==> config.mk <==
export PLATFORM = asap7
export DESIGN_NAME = hazard_ctrl
export DESIGN_NICKNAME = d
export VERILOG_FILES = /design/src/rtl/hazard_ctrl.sv
export SDC_FILE = /design/constraint.sdc
export NUM_CORES = 1
export LEC_CHECK = 0
export BUFFER_PORTS_ARGS = -buffer_cell BUFx2_ASAP7_75t_R
export CAP_MARGIN = 20
export CORE_AREA = 1 1 14.1 13
export CORNER = WC
export DETAILED_ROUTE_END_ITERATION = 10
export DIE_AREA = 0 0 15.1 14
export HOLD_SLACK_MARGIN = 2.0
export PLACE_DENSITY = 0.88
export SLEW_MARGIN = 20
export SYNTH_ARGS = -nofsm -noshare
export SYNTH_HDL_FRONTEND = slang
export SYNTH_SLANG_ARGS = --single-unit
==> constraint.sdc <==
# times in ps, capacitances in fF
create_clock -name Clk -period 2090 [get_ports Clk]
set_input_delay 209 -clock Clk [delete_from_list [all_inputs] [get_ports Clk]]
set_output_delay 209 -clock Clk [all_outputs]
set_load 5 [all_outputs]
==> src/rtl/hazard_ctrl.sv <==
// Decode-stage hazard controller: operand forwarding selects, load-use and
// long-op stalls, a single-entry long-latency scoreboard and a saturating
// stall-cycle counter.
module hazard_ctrl #(
    parameter int unsigned LONG_LAT = 4,
    parameter int unsigned CNT_W    = 16
) (
    input  logic             Clk,
    input  logic             Reset,
    input  logic             IdValid,
    input  logic [4:0]       IdRs,
    input  logic [4:0]       IdRt,
    input  logic             IdUseRs,
    input  logic             IdUseRt,
    input  logic [4:0]       IdRd,
    input  logic             IdWb,
    input  logic             IdLong,
    input  logic             Flush,
    input  logic [31:0]      ExRdMask,
    input  logic [31:0]      MemRdMask,
    input  logic [31:0]      WbRdMask,
    input  logic             ExIsLoad,
    output logic [1:0]       FwdA,
    output logic [1:0]       FwdB,
    output logic             Stall,
    output logic             LongWbEn,
    output logic [4:0]       LongWbRd,
    output logic [31:0]      PendMask,
    output logic [CNT_W-1:0] StallCnt
);

    typedef enum logic {
        IDLE = 1'b0,
        BUSY = 1'b1
    } state_t;

    state_t      state, stateNext;
    logic [3:0]  cnt, cntNext;
    logic [4:0]  longRd, longRdNext;
    logic [31:0] pendMask, pendMaskNext;
    logic [CNT_W-1:0] stallCnt;

    logic [31:0] srcA, srcB, srcAny;
    logic        loadUse, pendHit, wawHit, structHit;
    logic        stallInt, issue, strobe;

    // EX hit on a load cannot forward (data not ready); it yields RF select
    // and the stall logic holds the instruction instead.
    function automatic logic [1:0] fwdSel(
        input logic [31:0] src,
        input logic [31:0] ex,
        input logic [31:0] mem,
        input logic [31:0] wb,
        input logic        exLoad
    );
        logic [1:0] sel;
        sel = 2'd0;
        if ((src & ex) != '0) begin
            sel = exLoad ? 2'd0 : 2'd1;
        end else if ((src & mem) != '0) begin
            sel = 2'd2;
        end else if ((src & wb) != '0) begin
            sel = 2'd3;
        end
        return sel;
    endfunction

    // One-hot source masks; register 0 never participates.
    always_comb begin
        srcA = '0;
        srcB = '0;
        if (IdValid && IdUseRs && (IdRs != 5'd0)) begin
            srcA = 32'd1 << IdRs;
        end
        if (IdValid && IdUseRt && (IdRt != 5'd0)) begin
            srcB = 32'd1 << IdRt;
        end
        srcAny = srcA | srcB;
    end

    // Forward selects, forced to RF while in reset.
    always_comb begin
        FwdA = 2'd0;
        FwdB = 2'd0;
        if (!Reset) begin
            FwdA = fwdSel(srcA, ExRdMask, MemRdMask, WbRdMask, ExIsLoad);
            FwdB = fwdSel(srcB, ExRdMask, MemRdMask, WbRdMask, ExIsLoad);
        end
    end

    // Hazard detection and the resulting stall / issue decisions.
    always_comb begin
        loadUse   = ExIsLoad && ((srcAny & ExRdMask) != '0);
        pendHit   = (srcAny & pendMask) != '0;
        wawHit    = IdWb && (IdRd != 5'd0) && pendMask[IdRd];
        structHit = IdLong && (state != IDLE);
        stallInt  = !Reset && !Flush && IdValid &&
                    (loadUse || pendHit || wawHit || structHit);
        issue     = (state == IDLE) && IdValid && IdLong && !stallInt && !Flush;
        strobe    = (state == BUSY) && (cnt == 4'd0);
    end

    // Long-op FSM next state: load on issue, count down, release on strobe.
    always_comb begin
        stateNext    = state;
        cntNext      = cnt;
        longRdNext   = longRd;
        pendMaskNext = pendMask;
        case (state)
            IDLE: begin
                if (issue) begin
                    stateNext    = BUSY;
                    cntNext      = 4'(LONG_LAT - 1);
                    longRdNext   = IdRd;
                    pendMaskNext = (IdRd != 5'd0) ? (32'd1 << IdRd) : '0;
                end
            end
            BUSY: begin
                if (cnt == 4'd0) begin
                    stateNext    = IDLE;
                    pendMaskNext = '0;
                end else begin
                    cntNext = cnt - 4'd1;
                end
            end
            default: begin
                stateNext    = IDLE;
                cntNext      = '0;
                pendMaskNext = '0;
            end
        endcase
    end

    // Long-op FSM state register.
    always_ff @(posedge Clk) begin
        if (Reset) begin
            state    <= IDLE;
            cnt      <= '0;
            longRd   <= '0;
            pendMask <= '0;
        end else begin
            state    <= stateNext;
            cnt      <= cntNext;
            longRd   <= longRdNext;
            pendMask <= pendMaskNext;
        end
    end

    // Saturating count of stalled cycles.
    always_ff @(posedge Clk) begin
        if (Reset) begin
            stallCnt <= '0;
        end else if (stallInt && (stallCnt != '1)) begin
            stallCnt <= stallCnt + CNT_W'(1);
        end
    end

    // Output drive; the strobe is suppressed in reset so a dropped op never pulses.
    always_comb begin
        Stall    = stallInt;
        LongWbEn = strobe && !Reset;
        LongWbRd = (strobe && !Reset) ? longRd : '0;
        PendMask = pendMask;
        StallCnt = stallCnt;
    end

endmodule
==> qor.yml, run 1 <==
grt_pass1_vias: 7960
setup.worst_path.end_class: "output pin"
fill_cells: 879
peakVddDrop_mv: 0.3421
async_flop_share: 0
cellLeakagePower_nw: 1268
tightest_slew_ps: 211.4
cts_hold_buf: 0
ant_nets: 0
grt_setup_unrepaired: "no"
ys_seq_area_frac: 0.1990
synth_comb_area_leader: "simple AND/OR/NAND/NOR gates"
synth_top_area_share: 0.1990
routedWlPerCell_um: 2.895
grt_pass1_wl_um: 4147
multi_input_area_um2: 57.47
core_um2: 155.2
fin_nets: 997
synth-compound-area-share: 0.3295
die_h_um: 14
synthAdderAreaFrac: 0
max_cap_violations: 0
layout_common_cells: "181 x BUFx2, 76 x INVx1, 76 x AND2x2, 76 x AND3x1, 68 x AO21x1"
htreeDepth: 3
fmax_ghz: 0.9316
drt_first_iter_violations: 398
synth_area_leaders: "DFFHQNx1 20%, AND2x2 8.0%, AND3x1 8.0%"
area_growth_pct: 13.93
synth_seq_cells: 57
p_sw_mw: 0.02102
fin_crit_ps: 1073
crit_slowest_cell: "OR4x1"
hold_viol: 0
cts_resized: 0
crit_path_start_kind: "primary input"
hold_class: "reg2reg"
grt_max_degree: 42
path_clk_slew_ps: 33
portBuffers: 174
synth_cell_type_count: 42
io_pins: 179
track_usage: 0.1547
initial_core_util: 0.5381
pwr-share-seq: 0.389
setup_tns_ps: 0
p_int_mw: 0.04566
comb_power_share: 0.277
layout_commonest_cell: "BUFx2"
cts_setup_buffers: 0
fin_skew_ps: 6.225
cp.required_ps: 1881
viasPerCell: 9.452
post-route-period-util: 0.5136
cp_max_fo: 12
place_congestion: 0.7329
antenna_cells: 0
ys_warn_count: 1
syn_area_per_cell_um2: 0.1098
clock_latency_ps: 91
dp_slack_ps: 1033
clkSinkCount: 57
dr.pass1.iters: 4
fp-row-count: 44
final-seq-area_um2: 16.62
totalWireLength_um: 2808
run_status: "completed"
finalSetupViolCount: 0
cts_tree: "built"
yosys_most_used_dff: "DFFHQNx1"
clk_path_buf_depth: 2
final-max-slew-violation-count: 0
drive_gt1_frac: 0.3787
worstPathCellList: "BUFx2 > AND3x1 > AND3x1 > AO33x2 > AO221x1 > OR4x1 > OR4x1 > OA21x2 > OA21x2 > BUFx2"
overflow: 0
root_buffer: "BUFx4"
postSynthNetCount: 881
cts_buffers: 9
drc: 0
max_stage_delay_ps: 91
vias: 9168
final.setup.worst_slack_ps: 1017
die_width_um: 15.10
dp_hpwl_um: 2126
max_slew_margin: 0.3395
netlist_instances: 761
yosysTopAreaCell: "DFFHQNx1"
fp.dieArea_um2: 211.4
pwr-share-clk: 0.334
arrival_ps: 864
switching_share: 0.3094
critPathKind: "in2out"
power.density_nw_per_um2: 713.9
netlist_area_um2: 83.54
synth-xor-area-share: 0.005759
synthSimpleGateAreaFrac: 0.3527
-- per-stage QoR --
step	hold slack [ps]	cell area, µm²	power [mW]	utilization	cells
floorplan	96.00	83.54	0.04069	-	761
global placement	100.8	93.21	0.04549	0.6004	954
detailed placement	102.8	93.21	0.04556	0.6004	954
CTS	102.6	95.18	0.06726	0.6131	970
global route	107.6	95.18	0.06916	0.6131	970
finish	103.0	95.18	0.06794	0.6131	970
-- power groups by stage --
stage | clock, mW | combinational (mW) | sequential, mW
after floorplan | 0 | 0.0134 | 0.0273
after global placement | 0 | 0.0181 | 0.0274
after detailed placement | 0 | 0.0182 | 0.0274
after CTS | 0.0226 | 0.0182 | 0.0264
after global routing | 0.0236 | 0.0191 | 0.0264
final | 0.0227 | 0.0188 | 0.0264
-- worst paths after layout --
check / cells past startpoint / slack [ps] / startpoint / endpoint
setup / recovery: 10 / 1017 / IdValid / Stall
hold / removal: 1 / 103 / cnt[0]$_SDFFE_PP0P_ / cnt[0]$_SDFFE_PP0P_
setup reg to reg: 10 / 1364 / StallCnt[1]$_SDFFE_PP0P_ / StallCnt[12]$_SDFFE_PP0P_
hold reg to reg: 1 / 103 / cnt[0]$_SDFFE_PP0P_ / cnt[0]$_SDFFE_PP0P_
-- worst max-delay path: cells and delay by family --
family,cells,cell delay (ps)
AOI/OAI and AO/OA,4,249
buffers and inverters,2,96
and+or+nand+nor,4,304
-- layout make-up --
class	count	share of cell area
clock buffers	13	0.01838
flip-flops and latches	57	0.1746
well taps	88	0.02696
tie cells	1	0.0004596
inverters	77	0.03554
clock inverters	3	0.002298
multi-input cells	551	0.6039
repair buffers	180	0.1379
-- cells in the mapped netlist, drive strengths merged, types with 13 or more instances --
cell and n:
INV 77, AND2 76, AND3 76, BUF 75
AO21 68, DFFHQN 57, AO32 55, AND5 40
OR3 26, NOR2 24, AND4 23, OA211 21
OR4 19, AO221 14, NAND2 14, OA21 13
OAI21 13
-- logic make-up after synthesis --
group,after synthesis
XOR/XNOR,3
flip-flops,57
other,1
AND/OR/NAND/NOR,312
AO/OA/AOI/OAI,236
buffers and inverters,152
-- metal layers --
metal | global-route usage | up-vias | wire length [µm]
M1 | - | 3150 | -
M4 | 0.08982 | 247 | 636
M2 | 0.3447 | 4428 | 788
M6 | 0 | 0 | 17
M7 | 0 | - | 0
M3 | 0.2800 | 1321 | 1188
M5 | 0.04507 | 22 | 177
-- state kept, by name, summed over array words and instances (netlist names) --
| signal | cells |
|---|---|
| longRd | 5 |
| state | 1 |
| StallCnt | 16 |
| cnt | 4 |
| PendMask | 31 |
(Power assumes the default switching activity.)
==> run 2, diff against run 1 <==
- clock period: 2090 -> 1127 ps (I/O delays scaled with it)
==> run 2 against run 1 <==
Critical path depth unchanged. Worst setup slack got worse by 770 ps. Die area stayed put. Clock-buffer cell count unchanged. Highest routed layer unchanged.
==> qor.yml, run 2 (same netlist as run 1, synthesis figures left out) <==
tightest_slew_ps: 228.9  # +17.55 ps
crit_path_start_kind: "primary input"
viasPerCell: 9.548  # +1.0%
fp.dieArea_um2: 211.4  # unchanged
clock_latency_ps: 92  # about the same
power.density_nw_per_um2: 1301  # +82%
comb_power_share: 0.274  # -0.003
antenna_cells: 0  # unchanged
hp-start: "Reset"
cellLeakagePower_nw: 1267  # -0.11%
cp.required_ps: 1014  # -867 ps
setup.worst_path.end_class: "output pin"
cts_hold_buf: 0  # unchanged
die_width_um: 15.10  # unchanged
overflow: 0  # unchanged
drc: 0  # unchanged
die_h_um: 14  # unchanged
p_sw_mw: 0.03893  # +85%
power_mw: 0.1238  # +82%
pwr-share-seq: 0.395  # +0.006
max_cap_violations: 0  # unchanged
path_clk_slew_ps: 33  # about the same
cts_tree: "built"
fin_skew_ps: 5.722  # -0.5025 ps
layout_common_cells: "180 x BUFx2, 76 x INVx1, 76 x AND2x2, 76 x AND3x1, 68 x AO21x1"
regToRegStartpoint: "StallCnt[1]$_SDFFE_PP0P_"
fin_crit_ps: 875.9
place_congestion: 0.7398  # +0.94%
io_pins: 179  # unchanged
fin_nets: 997  # unchanged
root_buffer: "BUFx4"
track_usage: 0.1544  # -0.0002955
grt_max_degree: 46  # +9.5%
drt_first_iter_violations: 458  # +15%
dr.pass1.iters: 4  # unchanged
final-max-slew-violation-count: 0  # unchanged
startpoint: "IdValid"
grt_pass1_vias: 8040  # +1.0%
grt_setup_unrepaired: "no"
setup_tns_ps: 0  # unchanged
routedWlPerCell_um: 2.903  # +0.28%
hold_class: "in2reg"
switching_share: 0.3144  # +0.005062
run_status: "completed"
peakVddDrop_mv: 0.5448  # +59%
post-route-period-util: 0.7772
totalWireLength_um: 2816  # +0.28%
max_slew_margin: 0.2846  # -0.05485
fp-row-count: 44  # unchanged
clkSinkCount: 57  # unchanged
vias: 9262  # +1.0%
ant_nets: 0  # unchanged
arrival_ps: 763  # -101 ps
initial_core_util: 0.5381  # unchanged
grt_pass1_wl_um: 4112  # -0.84%
pwr-share-clk: 0.331  # -0.003
finalSetupViolCount: 0  # unchanged
cts_resized: 0  # unchanged
htreeDepth: 3  # unchanged
largest_reg_flops: 31  # unchanged
core_um2: 155.2  # unchanged
dp_hpwl_um: 2146  # +0.95%
cts_buffers: 9  # unchanged
critPathKind: "in2out"
p_int_mw: 0.08361  # +83%
layout_commonest_cell: "BUFx2"
cts_setup_buffers: 0  # unchanged
clk_path_buf_depth: 2  # unchanged
drive_gt1_frac: 0.3787  # unchanged
area_growth_pct: 13.87  # about the same
cp_max_fo: 12  # unchanged
fmax_ghz: 1.142
portBuffers: 174  # unchanged
hold_viol: 0  # unchanged
==> run 2: cell count changes in the layout (fill, tap and decap cells not counted) <==
cell,previous run,this run
BUFx2,181,180
BUFx4f,1,3
BUFx10,1,0
==> run 2: metrics by stage <==
stage	hold slack, ps	util	cells	instance area (µm²)	setup WS (ps)
after floorplan	96.00	-	761	83.54	373.7
after global placement	100.3	0.6004	954	93.21	205.2
after detailed placement	102.9	0.6004	954	93.21	195.2
after CTS	77.14	0.6128	970	95.13	263.7
after global routing	77.28	0.6128	970	95.13	248.4
final	78.23	0.6128	970	95.13	251.1
==> run 2: path summary, 6_finish.rpt <==
path / to / slack, ps / cells after the start
setup reg to reg: StallCnt[12]$_SDFFE_PP0P_ / 400 / 10
hold / removal: StallCnt[9]$_SDFFE_PP0P_ / 78 / 2
setup / recovery: Stall / 251 / 10
hold reg to reg: cnt[1]$_SDFFE_PP0P_ / 104 / 1
==> run 2: critical path, cell delays in order <==
cell     delay (ps)
BUFx2            41
AND3x1           67
AND3x1           83
AO33x2           83
AO221x1          50
OR4x1            60
OR4x1            90
OA21x2           56
OA21x2           60
BUFx2            55
==> run 2: layout make-up <==
type	count	area, µm²
fill	849	60.11
clock buffer	13	1.706
tie	1	0.04374
multi-input combinational	551	57.47
timing repair buffer	180	13.12
clock inverter	3	0.2187
inverter	77	3.383
tap	88	2.566
sequential	57	16.62
==> run 2: layer usage <==
| layer | wire, µm | track usage | up-vias | part of all wire |
|---|---|---|---|---|
| M7 | 0 | 0 | - | 0 |
| M6 | 14 | 0 | 0 | 0.0050 |
| M5 | 212 | 0.05879 | 18 | 0.075 |
| M4 | 623 | 0.08515 | 287 | 0.22 |
| M3 | 1191 | 0.2778 | 1357 | 0.42 |
| M2 | 773 | 0.3383 | 4450 | 0.27 |
| M1 | - | - | 3150 | - |
==> run 2: power by group through the flow <==
stage          Sequential (mW)  Combinational [mW]  Clock (mW)
3_5_place_dp            0.0507              0.0328           0
2_1_floorplan           0.0505              0.0240           0
4_1_cts                 0.0489              0.0329      0.0409
6_report                0.0489              0.0339      0.0410
5_1_grt                 0.0489              0.0346      0.0424
3_3_place_gp            0.0507              0.0326           0
==> run 3, diff against run 2 <==
- CORE_AREA: 1 1 14.1 13 -> 1 1 14.8 13.6
- DIE_AREA: 0 0 15.1 14 -> 0 0 15.8 14.6
- PLACE_DENSITY: 0.88 -> 0.84
- clock period: 1127 -> 790 ps (I/O delays scaled with it)
==> run 3 against run 2 <==
Global-route usage decreased by 0.96 points. Via count increased by 0.28%. Non-clock buffer count increased by 21. Combinational power increased by 46%. Critical path type unchanged.
==> qor.yml, run 3 (same netlist as run 1, synthesis figures left out) <==
drive_gt1_frac: 0.3925  # +0.01378
cts_resized: 0  # unchanged
power.density_nw_per_um2: 1804  # +39%
tightest_slew_ps: 181.7  # -47.25 ps
vias: 9288  # +0.28%
peakVddDrop_mv: 0.7070  # +30%
cpLargestDelayFamily: "simple AND/OR/NAND/NOR gates"
max_slew_margin: 0.4323  # +0.1477
grt_max_degree: 56  # +22%
area_growth_pct: 15.81
top_layer_used: "M6"
arrival_ps: 668  # -95 ps
antenna_cells: 0  # unchanged
root_buffer: "BUFx4"
layout_common_cells: "199 x BUFx2, 76 x INVx1, 76 x AND2x2, 76 x AND3x1, 68 x AO21x1"
drt_first_iter_violations: 383  # -16%
clock_latency_ps: 90  # -2 ps
clkSinkCount: 57  # unchanged
clk_path_buf_depth: 2  # unchanged
track_usage: 0.1448  # -0.009589
totalWireLength_um: 2888  # +2.6%
max_cap_violations: 0  # unchanged
io_pins: 179  # unchanged
whs_ps: 47.27  # -30.96 ps
path_clk_slew_ps: 31  # about the same
cp_num_buf_inv: 3  # +1
wl_m3_um: 1220  # +2.4%
final_util: 0.5657  # -0.04706
largest_reg_flops: 31  # unchanged
grt_setup_unrepaired: "no"
dp_cells: 979  # +2.6%
cellLeakagePower_nw: 1302  # +2.7%
final-max-slew-violation-count: 0  # unchanged
place_congestion: 0.7422  # +0.32%
viasPerCell: 9.344  # -2.1%
cts_buffers: 9  # unchanged
initial_core_util: 0.4885  # -0.04964
ant_nets: 0  # unchanged
fin_crit_ps: 746.8
run_status: "completed"
dr_wl_m4_um: 649  # +4.2%
drc: 0  # unchanged
routedWlPerCell_um: 2.905  # about the same
layout_commonest_cell: "BUFx2"
portBuffers: 174  # unchanged
fp-row-count: 46  # +4.5%
fin_skew_ps: 6.264  # +0.5418 ps
grt_pass1_wl_um: 4227  # +2.8%
post-route-period-util: 0.9453
cts_setup_buffers: 0  # unchanged
fp.dieArea_um2: 230.7  # +9.1%
fin_nets: 1018  # +2.1%
max_stage_delay_ps: 75  # -15 ps
crit_path_start_kind: "primary input"
overflow: 0  # unchanged
setup_tns_ps: 0  # unchanged
cp_max_fo: 14  # +2
die_h_um: 14.60  # +4.3%
die_width_um: 15.80  # +4.6%
grt_pass1_vias: 8155  # +1.4%
hold_viol: 0  # unchanged
drt-m2-wl_um: 809  # +4.7%
cp.required_ps: 711  # -303 ps
fmax_ghz: 1.339
dp_hpwl_um: 2247  # +4.7%
critPathKind: "in2out"
setup.worst_path.end_class: "output pin"
cts_hold_buf: 0  # unchanged
crit_slowest_cell: "OR5x1"
dr.pass1.iters: 4  # unchanged
worstPathCellList: "BUFx2 > INVx1 > AND2x2 > AND3x1 > AO221x1 > AO221x1 > OR5x1 > OR4x1 > NAND2x1 > OAI22x1 > AND2x2 > BUFx2"
cts_tree: "built"
final_cells: 994  # +2.5%
core_um2: 171.0  # +10%
fill_cells: 972  # +14%
htreeDepth: 3  # unchanged
finalSetupViolCount: 0  # unchanged
hold_class: "in2reg"
[run 3: cell count changes in the layout (fill, tap and decap cells not counted)]
cell    previous run  this run
BUFx3              0         1
BUFx4f             3         0
BUFx24             1         0
BUFx2            180       199
BUFx10             0         3
BUFx5              0         3
INVx3              3         1
[run 3: metal layers]
layer  up-vias  global-route usage
M7           -                   0
M6           0            0.008679
M5          33             0.04420
M4         227             0.08771
M3        1304              0.2601
M2        4533              0.3151
M1        3191                   -
[run 3: worst register-to-register path: cells and delay by family, from the launching register on]
kind                      cells  stage delay [ps]
AOI/OAI and AO/OA             1               52
xor gates and xnor gates      1               54
DFF                           1              100
and+or+nand+nor               8              499
[run 3: final cells by class]
class	count	area (µm²)	share of cell area
flip-flops and latches	57	16.62	0.1718
multi-input cells	551	57.47	0.5940
repair buffers	201	14.80	0.1530
clock buffers	14	1.677	0.01733
tie cells	1	0.04374	0.0004521
clock inverters	1	0.07290	0.0007535
well taps	92	2.683	0.02773
inverters	77	3.383	0.03496
[run 3: where the power goes]
group / switching, mW / total [mW] / internal, mW
Sequential: 0.000958 / 0.0696 / 0.0685
Combinational: 0.0290 / 0.0495 / 0.0193
Clock: 0.0247 / 0.0554 / 0.0307
[run 3: worst paths after layout]
| path | startpoint | endpoint | slack [ps] | depth (start not counted) |
|---|---|---|---|---|
| worst max-delay path | IdRt[2] | FwdB[0] | 43 | 12 |
| worst min-delay path | Reset | StallCnt[11]$_SDFFE_PP0P_ | 47 | 2 |
| worst max register to register | StallCnt[1]$_SDFFE_PP0P_ | StallCnt[0]$_SDFFE_PP0P_ | 64 | 10 |
| worst min register to register | cnt[0]$_SDFFE_PP0P_ | cnt[0]$_SDFFE_PP0P_ | 102 | 1 |
[run 3: metrics by stage]
stage	worst slack [ps]	power (mW)	cell area, µm²
finish	43.24	0.1745	96.75
global route	30.97	0.1775	96.75
CTS	57.05	0.1727	96.75
detailed placement	41.66	0.1200	95.00
global placement	47.20	0.1199	95.00
floorplan	74.09	0.1058	83.54
